File: src/rtl/seg7_pkg.sv
// Shared seven-segment definitions: hex glyphs (active-high, a at bit 0),
// the decimal-point-off level and the capture state encoding.
package seg7_pkg;

  localparam logic [15:0][6:0] GLYPHS = {
    7'h71, 7'h79, 7'h5E, 7'h39,
    7'h7C, 7'h77, 7'h6F, 7'h7F,
    7'h07, 7'h7D, 7'h6D, 7'h66,
    7'h4F, 7'h5B, 7'h06, 7'h3F
  };

  localparam logic DP_OFF = 1'b1;

  typedef enum logic [1:0] {
    S_IDLE,
    S_SETTLE,
    S_HELD
  } state_t;

endpackage

File: src/rtl/seg7_pattern_to_hex.sv
// Inverse glyph lookup: active-high segment pattern to hex nibble.
// hit is low when the pattern is not one of the sixteen hex glyphs.
module seg7_pattern_to_hex
  import seg7_pkg::*;
(
  input  logic [6:0] pattern,
  output logic [3:0] nibble,
  output logic       hit
);

  always_comb begin
    nibble = '0;
    hit    = 1'b0;
    for (int i = 0; i < 16; i++) begin
      if (pattern == GLYPHS[i]) begin
        nibble = 4'(i);
        hit    = 1'b1;
      end
    end
  end

endmodule

File: src/rtl/seg7_scan_capture.sv
// Multiplexed seven-segment bus monitor: settles each digit, decodes it
// and publishes complete frames with per-digit error flags.
module seg7_scan_capture
  import seg7_pkg::*;
#(
  parameter int NUM_DIGITS    = 4,
  parameter int SETTLE_CYCLES = 8,
  parameter int CNT_W         = 4
) (
  input  logic                    clk,
  input  logic                    rst,
  input  logic [NUM_DIGITS-1:0]   an_n,
  input  logic [7:0]              seg_n,
  output logic [4*NUM_DIGITS-1:0] value,
  output logic                    valid,
  output logic                    stable,
  output logic [NUM_DIGITS-1:0]   digit_err
);

  localparam int IW = (NUM_DIGITS > 1) ? $clog2(NUM_DIGITS) : 1;
  localparam int KW = IW + 8;
  localparam logic [CNT_W:0] SETTLE_N = (CNT_W+1)'(SETTLE_CYCLES);
  localparam logic [CNT_W:0] ONE_N = (CNT_W+1)'(1);

  state_t state, state_n;
  logic [CNT_W-1:0] cnt, cnt_n;
  logic [CNT_W:0] cnt_inc;
  logic [KW-1:0] key, key_q;
  logic active, multi, same, cap, publish;
  logic [IW-1:0] idx;

  logic [3:0] dec_nib, cap_nib;
  logic dec_hit, cap_err;

  logic [NUM_DIGITS-1:0] mask, mask_n;
  logic [NUM_DIGITS-1:0] err_q, err_n;
  logic [4*NUM_DIGITS-1:0] nib_q, nib_n;
  logic prev_bad;

  // Exactly one low enable selects a digit; anything else is blank.
  always_comb begin
    active = 1'b0;
    multi  = 1'b0;
    idx    = '0;
    for (int i = 0; i < NUM_DIGITS; i++) begin
      if (!an_n[i]) begin
        if (active) multi = 1'b1;
        active = 1'b1;
        idx    = IW'(i);
      end
    end
    if (multi) active = 1'b0;
  end

  assign key  = {idx, seg_n};
  assign same = (key == key_q);
  assign cnt_inc = {1'b0, cnt} + ONE_N;

  always_comb begin
    state_n = state;
    cnt_n   = cnt;
    cap     = 1'b0;
    if (!active) begin
      state_n = S_IDLE;
      cnt_n   = '0;
    end else if (state == S_IDLE || !same) begin
      cnt_n = CNT_W'(1);
      if (SETTLE_N == ONE_N) begin
        cap     = 1'b1;
        state_n = S_HELD;
      end else begin
        state_n = S_SETTLE;
      end
    end else if (state == S_SETTLE) begin
      cnt_n = cnt_inc[CNT_W-1:0];
      if (cnt_inc == SETTLE_N) begin
        cap     = 1'b1;
        state_n = S_HELD;
      end
    end
  end

  seg7_pattern_to_hex u_dec (
    .pattern (~seg_n[6:0]),
    .nibble  (dec_nib),
    .hit     (dec_hit)
  );

  // A lit decimal point or an unknown glyph both read back as 0 with error.
  always_comb begin
    cap_err = !(dec_hit && (seg_n[7] == DP_OFF));
    cap_nib = cap_err ? 4'h0 : dec_nib;
  end

  always_comb begin
    nib_n  = nib_q;
    err_n  = err_q;
    mask_n = mask;
    for (int i = 0; i < NUM_DIGITS; i++) begin
      if (cap && idx == IW'(i)) begin
        nib_n[4*i +: 4] = cap_nib;
        err_n[i]        = cap_err;
        mask_n[i]       = 1'b1;
      end
    end
    publish = cap && (&mask_n);
  end

  always_ff @(posedge clk or posedge rst) begin
    if (rst) begin
      state     <= S_IDLE;
      cnt       <= '0;
      key_q     <= '0;
      mask      <= '0;
      nib_q     <= '0;
      err_q     <= '0;
      value     <= '0;
      digit_err <= '0;
      valid     <= 1'b0;
      stable    <= 1'b0;
      prev_bad  <= 1'b1;
    end else begin
      state <= state_n;
      cnt   <= cnt_n;
      key_q <= key;
      nib_q <= nib_n;
      err_q <= err_n;
      valid <= publish;
      if (publish) begin
        mask      <= '0;
        value     <= nib_n;
        digit_err <= err_n;
        stable    <= (nib_n == value) && !prev_bad && (err_n == '0);
        prev_bad  <= |err_n;
      end else begin
        mask <= mask_n;
      end
    end
  end

endmodule

File: config.mk
export PLATFORM = ihp-sg13g2
export DESIGN_NAME = seg7_scan_capture
export DESIGN_NICKNAME = d
export VERILOG_FILES = /design/src/rtl/seg7_pkg.sv /design/src/rtl/seg7_pattern_to_hex.sv /design/src/rtl/seg7_scan_capture.sv
export SDC_FILE = /design/constraint.sdc
export NUM_CORES = 1
export LEC_CHECK = 0
export BUFFER_PORTS_ARGS = -buffer_cell sg13g2_buf_2
export CAP_MARGIN = 20
export CORE_MARGIN = 20
export CORE_UTILIZATION = 53
export DETAILED_ROUTE_END_ITERATION = 12
export PLACE_DENSITY = 0.77
export SKIP_LAST_GASP = 1
export SYNTH_ARGS = -nofsm -noshare
export SYNTH_HDL_FRONTEND = slang
export SYNTH_HIERARCHICAL = 1
export SYNTH_SLANG_ARGS = --single-unit
File: constraint.sdc
create_clock -name clk -period 2.3 [get_ports clk]
set_clock_uncertainty 0.1 [all_clocks]
set_input_delay 0.46 -clock clk [delete_from_list [all_inputs] [get_ports clk]]
set_output_delay 0.46 -clock clk [all_outputs]
set_load 0.01 [all_outputs]
; ---- Word-level counts from Yosys, hierarchy flattened
; Index checks and enable logic that the tools add are counted.
[op_classes]
muxes = 69
add_sub_neg = 1
eq_ne = 25
bitwise = 1
n_reduce_logical = 18
[op_table]
columns = op, count
row1 = $eq A7 B7 Y1 const B, 12
row2 = $mux W4, 17
row3 = $mux W1, 40
row4 = $eq A16 B16 Y1, 1
row5 = $mux W2, 8
row6 = $eq A7 B3 Y1 const B, 2
row7 = $eq A7 B6 Y1 const B, 2
row8 = $mux W3, 4
row9 = $eq A10 B10 Y1, 1
row10 = $logic_and A1 B1 Y1, 8
row11 = $not A7 Y7, 1
row12 = $ne A3 B1 Y1 const B, 2
row13 = $add A4 B1 Y5 const B, 1
row14 = $eq A5 B4 Y1 const B, 1
row15 = $eq A2 B1 Y1 const B, 2
row16 = $eq A2 B2 Y1 const B, 2
row17 = $logic_not A2 Y1, 2
row18 = $logic_not A4 Y1, 1
row19 = $reduce_and A4 Y1, 1
row20 = $reduce_or A4 Y1, 1
row21 = $logic_not A1 Y1, 3
row22 = $reduce_and A2 Y1, 1
row23 = $logic_or A1 B1 Y1, 1
[word_totals]
input_bits = 14
output_inout_bits = 22
regBits = 63
elab_cells = 125

; ---- Depth between registers and ports, before layout
; Gate-level depths: netlist of the first run.
[depth]
ltp_word = 24
mapped_depth = 18
mapped_depth_nobuf = 15

; ---- By module
; The synthesis of the first run kept the hierarchy.
[by_module_without_submodules]
columns = module, seq_area_each_um2, n_inst, cells_per_inst, area_each_um2
row1 = seg7_scan_capture, 3086.3, 1, 256, 5325.2
row2 = seg7_pattern_to_hex, 0.0, 1, 62, 680.2

; ---- Worst setup path before layout of the first run
; Ideal clock, no wire load.
[synth_timing]
path_kind = input to register
from = in seg_n[5]
to = reg stable
stages = 17
t_arrival_ns = 2.096
n_path_buf = 2
setup_ns = 0.128
path_slack_ns = -0.024
required_time_ns = 2.072
path_cell_list = inv_1 > nor2b_2 > nand4_1 > a21oi_2 > nor2_2 > nand4_1 > and2_1 > buf_1 > and2_1 > buf_4 > nor3_1 > a21o_1 > nor3_1 > a22oi_1 > nor4_1 > nand3_1 > o21ai_1
[synth_via]
elab_chain_cells = 24
word_cells_on_any_way = 78
cone_classes = 18 x eq/ne / 46 x mux / 1 x bitwise / 13 x reduce/logical
[synth_lines]
columns = item, line
row1 = start: declaration, seg7_scan_capture.sv:13  ; input logic [7:0] seg_n,
row2 = $not A7 Y7 (*), seg7_scan_capture.sv:84  ; .pattern (~seg_n[6:0]),
row3 = $eq A7 B6 Y1, seg7_pattern_to_hex.sv:15  ; if (pattern == GLYPHS[i]) begin
row4 = $mux W1 (15 in series), seg7_pattern_to_hex.sv:15
row5 = $mux W1 (*), seg7_pattern_to_hex.sv:15
row6 = via dec_hit, seg7_scan_capture.sv:33  ; logic dec_hit, cap_err;
row7 = $logic_and A1 B1 Y1 (*), seg7_scan_capture.sv:91  ; cap_err = !(dec_hit && (seg_n[7] == DP_OFF));
row8 = $mux W4, seg7_scan_capture.sv:92  ; cap_nib = cap_err ? 4'h0 : dec_nib;
row9 = $mux W4, seg7_scan_capture.sv:100  ; if (cap && idx == IW'(i)) begin
row10 = $eq A16 B16 Y1, seg7_scan_capture.sv:133  ; stable <= (nib_n == value) && !prev_bad && (err_n == '0);
row11 = $logic_and A1 B1 Y1, seg7_scan_capture.sv:133
row12 = $logic_and A1 B1 Y1 (*), seg7_scan_capture.sv:133
row13 = end signal: assignment, seg7_scan_capture.sv:133
row14 = end: declaration, seg7_scan_capture.sv:16  ; output logic stable,
; The timed path passes the listed nets; every way through them passes the cells marked *.
; A chain may end at the register's enable or synchronous reset.

; ---- Worst setup path in the final report of the first run
[layout_timing]
from = in seg_n[1]
to = reg stable
[layout_via]
elab_chain_cells = 24
word_cells_on_any_way = 78
cone_classes = 18 x eq/ne / 46 x mux / 1 x bitwise / 13 x reduce/logical
[layout_lines]
columns = item, line
row1 = $not A7 Y7 (*), seg7_scan_capture.sv:84
row2 = $eq A7 B6 Y1, seg7_pattern_to_hex.sv:15
row3 = $mux W1 (15 in series), seg7_pattern_to_hex.sv:15
row4 = $mux W1 (*), seg7_pattern_to_hex.sv:15
row5 = via dec_hit, seg7_scan_capture.sv:33
row6 = $logic_and A1 B1 Y1 (*), seg7_scan_capture.sv:91
row7 = $mux W4 (*), seg7_scan_capture.sv:92
row8 = $mux W4 (*), seg7_scan_capture.sv:100
row9 = via nib_n[14], seg7_scan_capture.sv:37  ; logic [4*NUM_DIGITS-1:0] nib_q, nib_n;
row10 = $eq A16 B16 Y1 (*), seg7_scan_capture.sv:133
row11 = $logic_and A1 B1 Y1 (*) (2 in series), seg7_scan_capture.sv:133
; Marks and branches as above.

==> results of run 1 <==
[cell type report]
type | count | share of cell area (%)
inverter | 32 | 2.52
sequential | 63 | 43.8
clock buffer | 17 | 5.56
clock inverter | 1 | 0.0772
multi-input combinational | 210 | 35.6
timing repair buffer | 103 | 12.5
[cell usage in the layout (no fill, tap or decap), types with 3 or more instances in the layout]
cell,netlist,layout
a21oi_1,16,16
a21oi_2,3,3
a22oi_1,6,6
and2_1,6,6
buf_1,3,56
buf_2,0,42
buf_4,5,4
buf_8,4,18
dfrbpq_1,63,63
inv_1,31,31
mux2_1,30,30
nand2_1,11,11
nand2b_1,7,7
nand3_1,15,15
nand3b_1,4,4
nand4_1,10,10
nor2_1,16,16
nor2b_2,5,5
nor3_1,6,6
nor4_1,4,4
nor4_2,7,7
o21ai_1,19,19
or2_2,3,3
xnor2_1,6,6
xor2_1,20,20
[repair_timing]
| action | 4_1_cts | 5_1_grt |
|---|---|---|
| hold endpoints to repair | 0 | 0 |
| setup buffers | 0 | 2 |
| setup endpoints to repair | 0 | 1 |
[flip-flops by register name (all words and copies together) (netlist names)]
name       cells
stable         1
mask           4
valid          1
cnt            4
prev_bad       1
state          2
err_q          4
key_q         10
nib_q         16
value         16
digit_err      4
[Yosys cell counts, types with 2 or more instances]
cell,n,share of area (%)
buf_1,3,0.36
nand3b_1,4,0.85
and2_2,2,0.36
xor2_1,20,4.8
or2_2,3,0.54
a22oi_1,6,1.1
nor3_1,6,0.91
a21oi_2,3,0.73
nor4_1,4,0.73
mux2_2,2,0.66
inv_1,31,2.8
dfrbpq_1,63,51
a21oi_1,16,2.4
and2_1,6,0.91
nand4_1,10,1.8
nand2_1,11,1.3
buf_8,4,1.6
nand2b_1,7,1.1
nor2_1,16,1.9
xnor2_1,6,1.5
and3_1,2,0.42
buf_4,5,1.2
nor2b_2,5,1.1
o21ai_1,19,2.9
nand3_1,15,2.3
nor2_2,2,0.36
mux2_1,30,9.1
nor4_2,7,2.5
[layer usage]
| metal | share of wire, % | up-vias | GRT usage (%) |
|---|---|---|---|
| Metal1 | - | 1359 | - |
| Metal2 | 53 | 1145 | 18.1 |
| Metal3 | 43 | 85 | 11.0 |
| Metal4 | 3.6 | 4 | 0.0647 |
| Metal5 | 0.16 | - | 0 |
[power by group]
group	internal [uW]	switching (uW)	total, uW
Sequential	1470	3.45	1470
Combinational	41.6	63.5	105
Clock	524	297	822
[logic make-up (layout without fill, tap and decap cells)]
| logic type | after synthesis | count (layout) | synth area share, % |
|---|---|---|---|
| simple gates | 106 | 106 | 18.2 |
| flops | 63 | 63 | 51.4 |
| compound gates | 46 | 46 | 7.55 |
| buf+inv | 45 | 153 | 6.83 |
| mux | 32 | 32 | 9.73 |
| xor+xnor | 26 | 26 | 6.28 |
[worst paths after layout]
check / endpoint / cells past startpoint
max: stable / 14
min: key_q[1] / 1
max reg2reg: stable / 10
min reg2reg: stable / 2
max in group asynchronous: value[1] / 4
min in group asynchronous: mask[0] / 2
[worst max-delay path, cell delays in order]
cell and delay, ns:
buf_2 0.07, inv_1 0.13, nor2b_2 0.16, nand3_1 0.12
a21oi_2 0.12, nor2_2 0.06, nand4_1 0.05, and2_1 0.13
and2_1 0.18, mux2_1 0.16, xor2_1 0.11, nor4_1 0.29
nand3_1 0.14, o21ai_1 0.10
[stage by stage]
stage	total power [uW]	hold slack (ns)
5_1_grt	2470	0.104
4_1_cts	2410	0.128
3_5_place_dp	1590	0.179
2_1_floorplan	1560	0.168
3_3_place_gp	1590	0.180
6_report	2400	0.139
==> out/qor.csv, run 1 <==
stage;metric;value;unit
timing;Least-Margin Pin Slew;0.307;ns
placed_design;pre-CTS setup slack;-0.0686;ns
placed_design;post-detail-place hpwl;8060;um
yosys;mapped cell area;0.00601;mm^2
final_layout;non-filler cells, final;426;
yosys;post-synth cell types;38;
clock_network;Resized cells post-CTS;0;
worst_setup_path;Crit Path Max Fanout;7;
final_layout;Multi-input gate area;0.00251;mm^2
placed_design;# port buffers;35;
clock_network;Clk Latency, worst-skew pair;0.33;ns
worst_setup_path;RR Startpoint;key_q[1];
clock_network;Max clock buf depth;2;
final_layout;final design utilization;65.1;%
clock_network;H-tree levels;4;
route;Metal4 wire length;384;um
worst_setup_path;Setup crit start kind;primary input;
route;WL Metal2;5630;um
timing;relative slew slack;87.7;%
timing;max-fanout violation count;1;
global_routing;antenna violations before repair;0;
final_layout;fin area;0.00705;mm^2
hold_path;HP Start;seg_n[1];
yosys;Post-Syn Nets;332;
global_routing;largest net degree at the start of global routing;17;
worst_setup_path;R2R Setup Slk;0.20;ns
yosys;post-synthesis sequential area ratio;51.4;%
timing;final slew viol count;0;
yosys;#FFs+latches synth;63;
route;first-iteration detailed-routing DRC count;199;
global_routing;first-pass GRT wire length;17100;um
yosys;syn avg cell area;18.9;um^2
final_layout;share of layout cells above drive strength 1;21.8;%
floorplanning;I/O pin count;36;
final_layout;FF+latch area;0.00309;mm^2
yosys;Yosys warning count;4;
timing;unrepaired setup endpoints after global routing;no;
route;drt wl/cell;24.9;um
clock_network;CTS Buf Count;17;
route;drt drc;0;
flow_run;max cap viols;0;
global_routing;vias in the first global route;2757;
floorplanning;tapcell count;0;
worst_setup_path;critical path data required time;2.40;ns
final_layout;fillers;542;
route;Final ANT Viol Nets;0;
clock_network;# clock sinks;63;
floorplanning;DIE WIDTH;146;um
placed_design;# placed instances;406;
worst_setup_path;worst setup path class;primary input to flop;
timing;Setup WS post-layout;0.141;ns
floorplanning;height of the die;146;um
worst_setup_path;crit end category;flop;
clock_network;CTS tree;built;
worst_setup_path;CP startpoint;seg_n[1];
timing;upper clock frequency limit;463;MHz
global_routing;GRT Total Usage;7.08;%
floorplanning;Initial Utilization;55.5;%
run_status;status;finished, violations left;
floorplanning;Rows;27;
worst_setup_path;Arr. time, crit path;2.26;ns
final_layout;Post-layout nets;441;
placed_design;Placed Area;0.00663;mm^2
route;Initial DRT Pass Iterations;4;
timing;Tcrit/Tclk final;93.9;%
timing;Setup TNS;0;ns
timing;Final setup viols;0;
clock_network;root buf cell;buf_4;
power_and_ir_drop;power per cell area;341;mW/mm^2
final_layout;P&R area growth vs syn;17.4;%
floorplanning;Core ar.;0.0108;mm^2
final_layout;antenna diode count;0;
timing;Final Hold Viols;0;
hold_path;Tightest Hold Check Type;primary input to flop;
power_and_ir_drop;Leak;0.278;uW
route;vias;2593;
run_status;failing checks;fanout limit;
floorplanning;die area;0.0214;mm^2
global_routing;GRT overflow;0;
route;final WL;10600;um
timing;min Tclk post-route;2.16;ns
yosys;ys flop type;dfrbpq_1;
power_and_ir_drop;peak supply drop;2.89;mV
placed_design;GP Congestion;0.482;
clock_network;CTS hold repair buffers;0;
clock_network;CTS clk-pin slew, worst paths;0.03;ns
route;DR WL Metal3;4570;um
route;DR vias/cell;6.09;
yosys;Post-Syn Instances;318;
Power figures use the tool's default switching activity.
==> run 2: changes to the inputs <==
--- a/config.mk
+++ b/config.mk
@@ -8,11 +8,10 @@
 export BUFFER_PORTS_ARGS = -buffer_cell sg13g2_buf_2
 export CAP_MARGIN = 20
 export CORE_MARGIN = 20
-export CORE_UTILIZATION = 53
+export CORE_UTILIZATION = 55
 export DETAILED_ROUTE_END_ITERATION = 12
-export PLACE_DENSITY = 0.77
+export PLACE_DENSITY = 0.76
 export SKIP_LAST_GASP = 1
 export SYNTH_ARGS = -nofsm -noshare
 export SYNTH_HDL_FRONTEND = slang
-export SYNTH_HIERARCHICAL = 1
 export SYNTH_SLANG_ARGS = --single-unit
==> constraint.sdc (replaced) <==
create_clock -name clk -period 2.1 [get_ports clk]
set_clock_uncertainty 0.1 [all_clocks]
set_input_delay 0.42 -clock clk [delete_from_list [all_inputs] [get_ports clk]]
set_output_delay 0.42 -clock clk [all_outputs]
set_load 0.01 [all_outputs]
==> run 2 against run 1 <==
The flow still finishes with violations (fanout limit). Worst hold slack worse by 0.037 ns. First-iteration DRC count up 16%. Die area up 2.5%. Flip-flop and latch count unchanged. Global-route usage up 1.5 points. Highest routed layer is now Metal4.
==> out/qor.csv, run 2 <==
stage;metric;value;unit
global_routing;vias in the first global route;3356;
hold_path;Hold EP;key_q[3];
flow_run;max cap viols;0;
yosys;Post-Syn Nets;398;
clock_network;CTS tree;built;
run_status;status;finished, violations left;
worst_setup_path;critical path's largest stage delay;0.23;ns
power_and_ir_drop;peak supply drop;4.72;mV
yosys;post-synth cell types;34;
timing;Setup WS post-layout;0.120;ns
placed_design;# port buffers;35;
route;Initial DRT Pass Iterations;4;
timing;Least-Margin Pin Slew;0.277;ns
floorplanning;die area;0.0220;mm^2
clock_network;CTS Buf Count;17;
yosys;count leader, synth;dfrbpq_1;
floorplanning;I/O pin count;36;
final_layout;Largest regs;nib_q x16, value x16, key_q x10;
global_routing;antenna violations before repair;0;
worst_setup_path;Crit Path Max Fanout;3;
hold_path;Tightest Hold Check Type;primary input to flop;
worst_setup_path;cells along the critical path;nor2b_1 -> nand4_1 -> buf_2 -> or3_2 -> nor3_2 -> buf_1 -> mux2_1 -> xor2_1 -> or4_1 -> nor4_2 -> a21o_1;
yosys;share of the synthesized area in the top cell type;47.9;%
yosys;ys flop type;dfrbpq_1;
placed_design;Placed Area;0.00746;mm^2
floorplanning;Initial Utilization;58.5;%
hold_path;HP Start;seg_n[3];
global_routing;GRT Total Usage;8.56;%
yosys;#FFs+latches synth;63;
placed_design;post-detail-place hpwl;10400;um
final_layout;P&R area growth vs syn;22.3;%
hold_path;hold path depth;1;
worst_setup_path;worst setup path class;flop to flop;
route;vias;3252;
timing;Final Hold Viols;0;
final_layout;final design utilization;71.5;%
timing;Tcrit/Tclk final;94.3;%
clock_network;Max clock buf depth;2;
worst_setup_path;Arr. time, crit path;2.11;ns
global_routing;largest net degree at the start of global routing;17;
yosys;Yosys warning count;1;
route;drt drc;0;
worst_setup_path;critical path data required time;2.23;ns
floorplanning;height of the die;148;um
worst_setup_path;R2R depth;11;
run_status;failing checks;fanout limit;
yosys;mapped cell area;0.00644;mm^2
clock_network;root buf cell;buf_4;
timing;max-fanout violation count;1;
route;drt wl/cell;25.0;um
timing;Final setup viols;0;
route;Final ANT Viol Nets;0;
worst_setup_path;R2R Setup Slk;0.12;ns
global_routing;first-pass GRT wire length;21000;um
clock_network;H-tree levels;4;
route;DR vias/cell;6.18;
route;final WL;13200;um
final_layout;most common cell after layout, fill and taps aside;buf_1;
placed_design;GP Congestion;0.483;
yosys;Area contributors post-synth;dfrbpq_1 48%, mux2_1 5.3%, o21ai_1 4.8%;
global_routing;GRT overflow;0;
yosys;syn avg cell area;16.8;um^2
yosys;most frequent cells after synthesis;63 x dfrbpq_1, 38 x nand2_1, 34 x o21ai_1;
timing;upper clock frequency limit;505;MHz
worst_setup_path;crit end category;flop;
power_and_ir_drop;power per cell area;339;mW/mm^2
clock_network;Clk Latency, worst-skew pair;0.34;ns
floorplanning;tapcell count;0;
timing;relative slew slack;88.9;%
final_layout;antenna diode count;0;
final_layout;commonest cells after routing, fill and taps aside;83 x buf_1, 63 x dfrbpq_1, 50 x buf_2;
clock_network;# clock sinks;63;
final_layout;fin area;0.00788;mm^2
final_layout;share of layout cells above drive strength 1;16.9;%
timing;min Tclk post-route;1.98;ns
floorplanning;Core ar.;0.0110;mm^2
floorplanning;DIE WIDTH;148;um
worst_setup_path;RR Startpoint;cnt[0];
placed_design;pre-CTS setup slack;-0.0942;ns
clock_network;CTS clk-pin slew, worst paths;0.03;ns
yosys;post-synthesis sequential area ratio;47.9;%
yosys;Post-Syn Instances;384;
final_layout;Post-layout nets;541;
floorplanning;Rows;27;
worst_setup_path;CP max stage cell;or4_1;
yosys;area leader, netlist;dfrbpq_1;
worst_setup_path;R2R Path End;stable;
power_and_ir_drop;Leak;0.243;uW
power_and_ir_drop;power consumption;2670;uW
final_layout;fillers;518;
timing;final slew viol count;0;
worst_setup_path;Setup crit start kind;flop;
route;first-iteration detailed-routing DRC count;230;
## run 2: stage by stage
stage	hold WS (ns)	setup TNS (ns)	std cells
2_1_floorplan	0.163	0	384
3_3_place_gp	0.174	-0.0499	506
3_5_place_dp	0.205	-0.0942	506
4_1_cts	0.0948	0	524
5_1_grt	0.0834	-0.00117	526
6_report	0.102	0	526
## run 2: power by group
part | switching [uW] | internal, uW
combinational | 80.7 | 58.1
clock | 346 | 575
sequential | 4.65 | 1600
total | 431 | 2240
## run 2: per-layer routing
metal   global-route usage [%]  wire, um  share of wire [%]  vias up
Metal5                       0         0                  0        -
Metal4                  0.0425       547                4.2        0
Metal3                    13.3      5680                 43      103
Metal2                    21.9      6940                 53     1476
Metal1                       -         -                  -     1673
## run 2: what timing repair did
action / in CTS / in global routing
hold buffers: 0 / 0
gates resized for setup: 0 / 2
setup endpoints to repair: 0 / 1
setup buffers: 0 / 2
## run 2: kinds of logic after synthesis
| family | synth area share (%) |
|---|---|
| mux | 7.21 |
| compound gates | 10.8 |
| flops | 47.9 |
| simple gates | 24.4 |
| xor+xnor | 5.41 |
| buf+inv | 4.25 |
## run 2: how the worst max path moves through the flow
stage	startpoint	end	slack (ns)	cells after the start
after CTS	cnt[0]	stable	0.12	10
after global placement	seg_n[5]	stable	-0.05	12
final	cnt[0]	stable	0.12	11
after floorplan	seg_n[5]	stable	0.01	9
after detailed placement	an_n[1]	stable	-0.09	11
after global routing	cnt[0]	stable	-0.001	12
## run 2: final cells by class
class	count	area, um^2	share of cell area, %
clock buffer	17	392	4.97
clock inverter	1	5.44	0.0691
inverter	20	109	1.38
multi-input combinational	286	3100	39.3
sequential	63	3090	39.2
timing repair buffer	139	1190	15.1
## run 2: worst max-delay path: cells and delay by family (launching register included)
family	cells	cell delay [ns]
AOI/OAI and AO/OA	1	0.12
xor gates and xnor gates	1	0.13
and+or+nand+nor	6	0.90
muxes	1	0.20
DFF	1	0.20
buffers and inverters	2	0.24
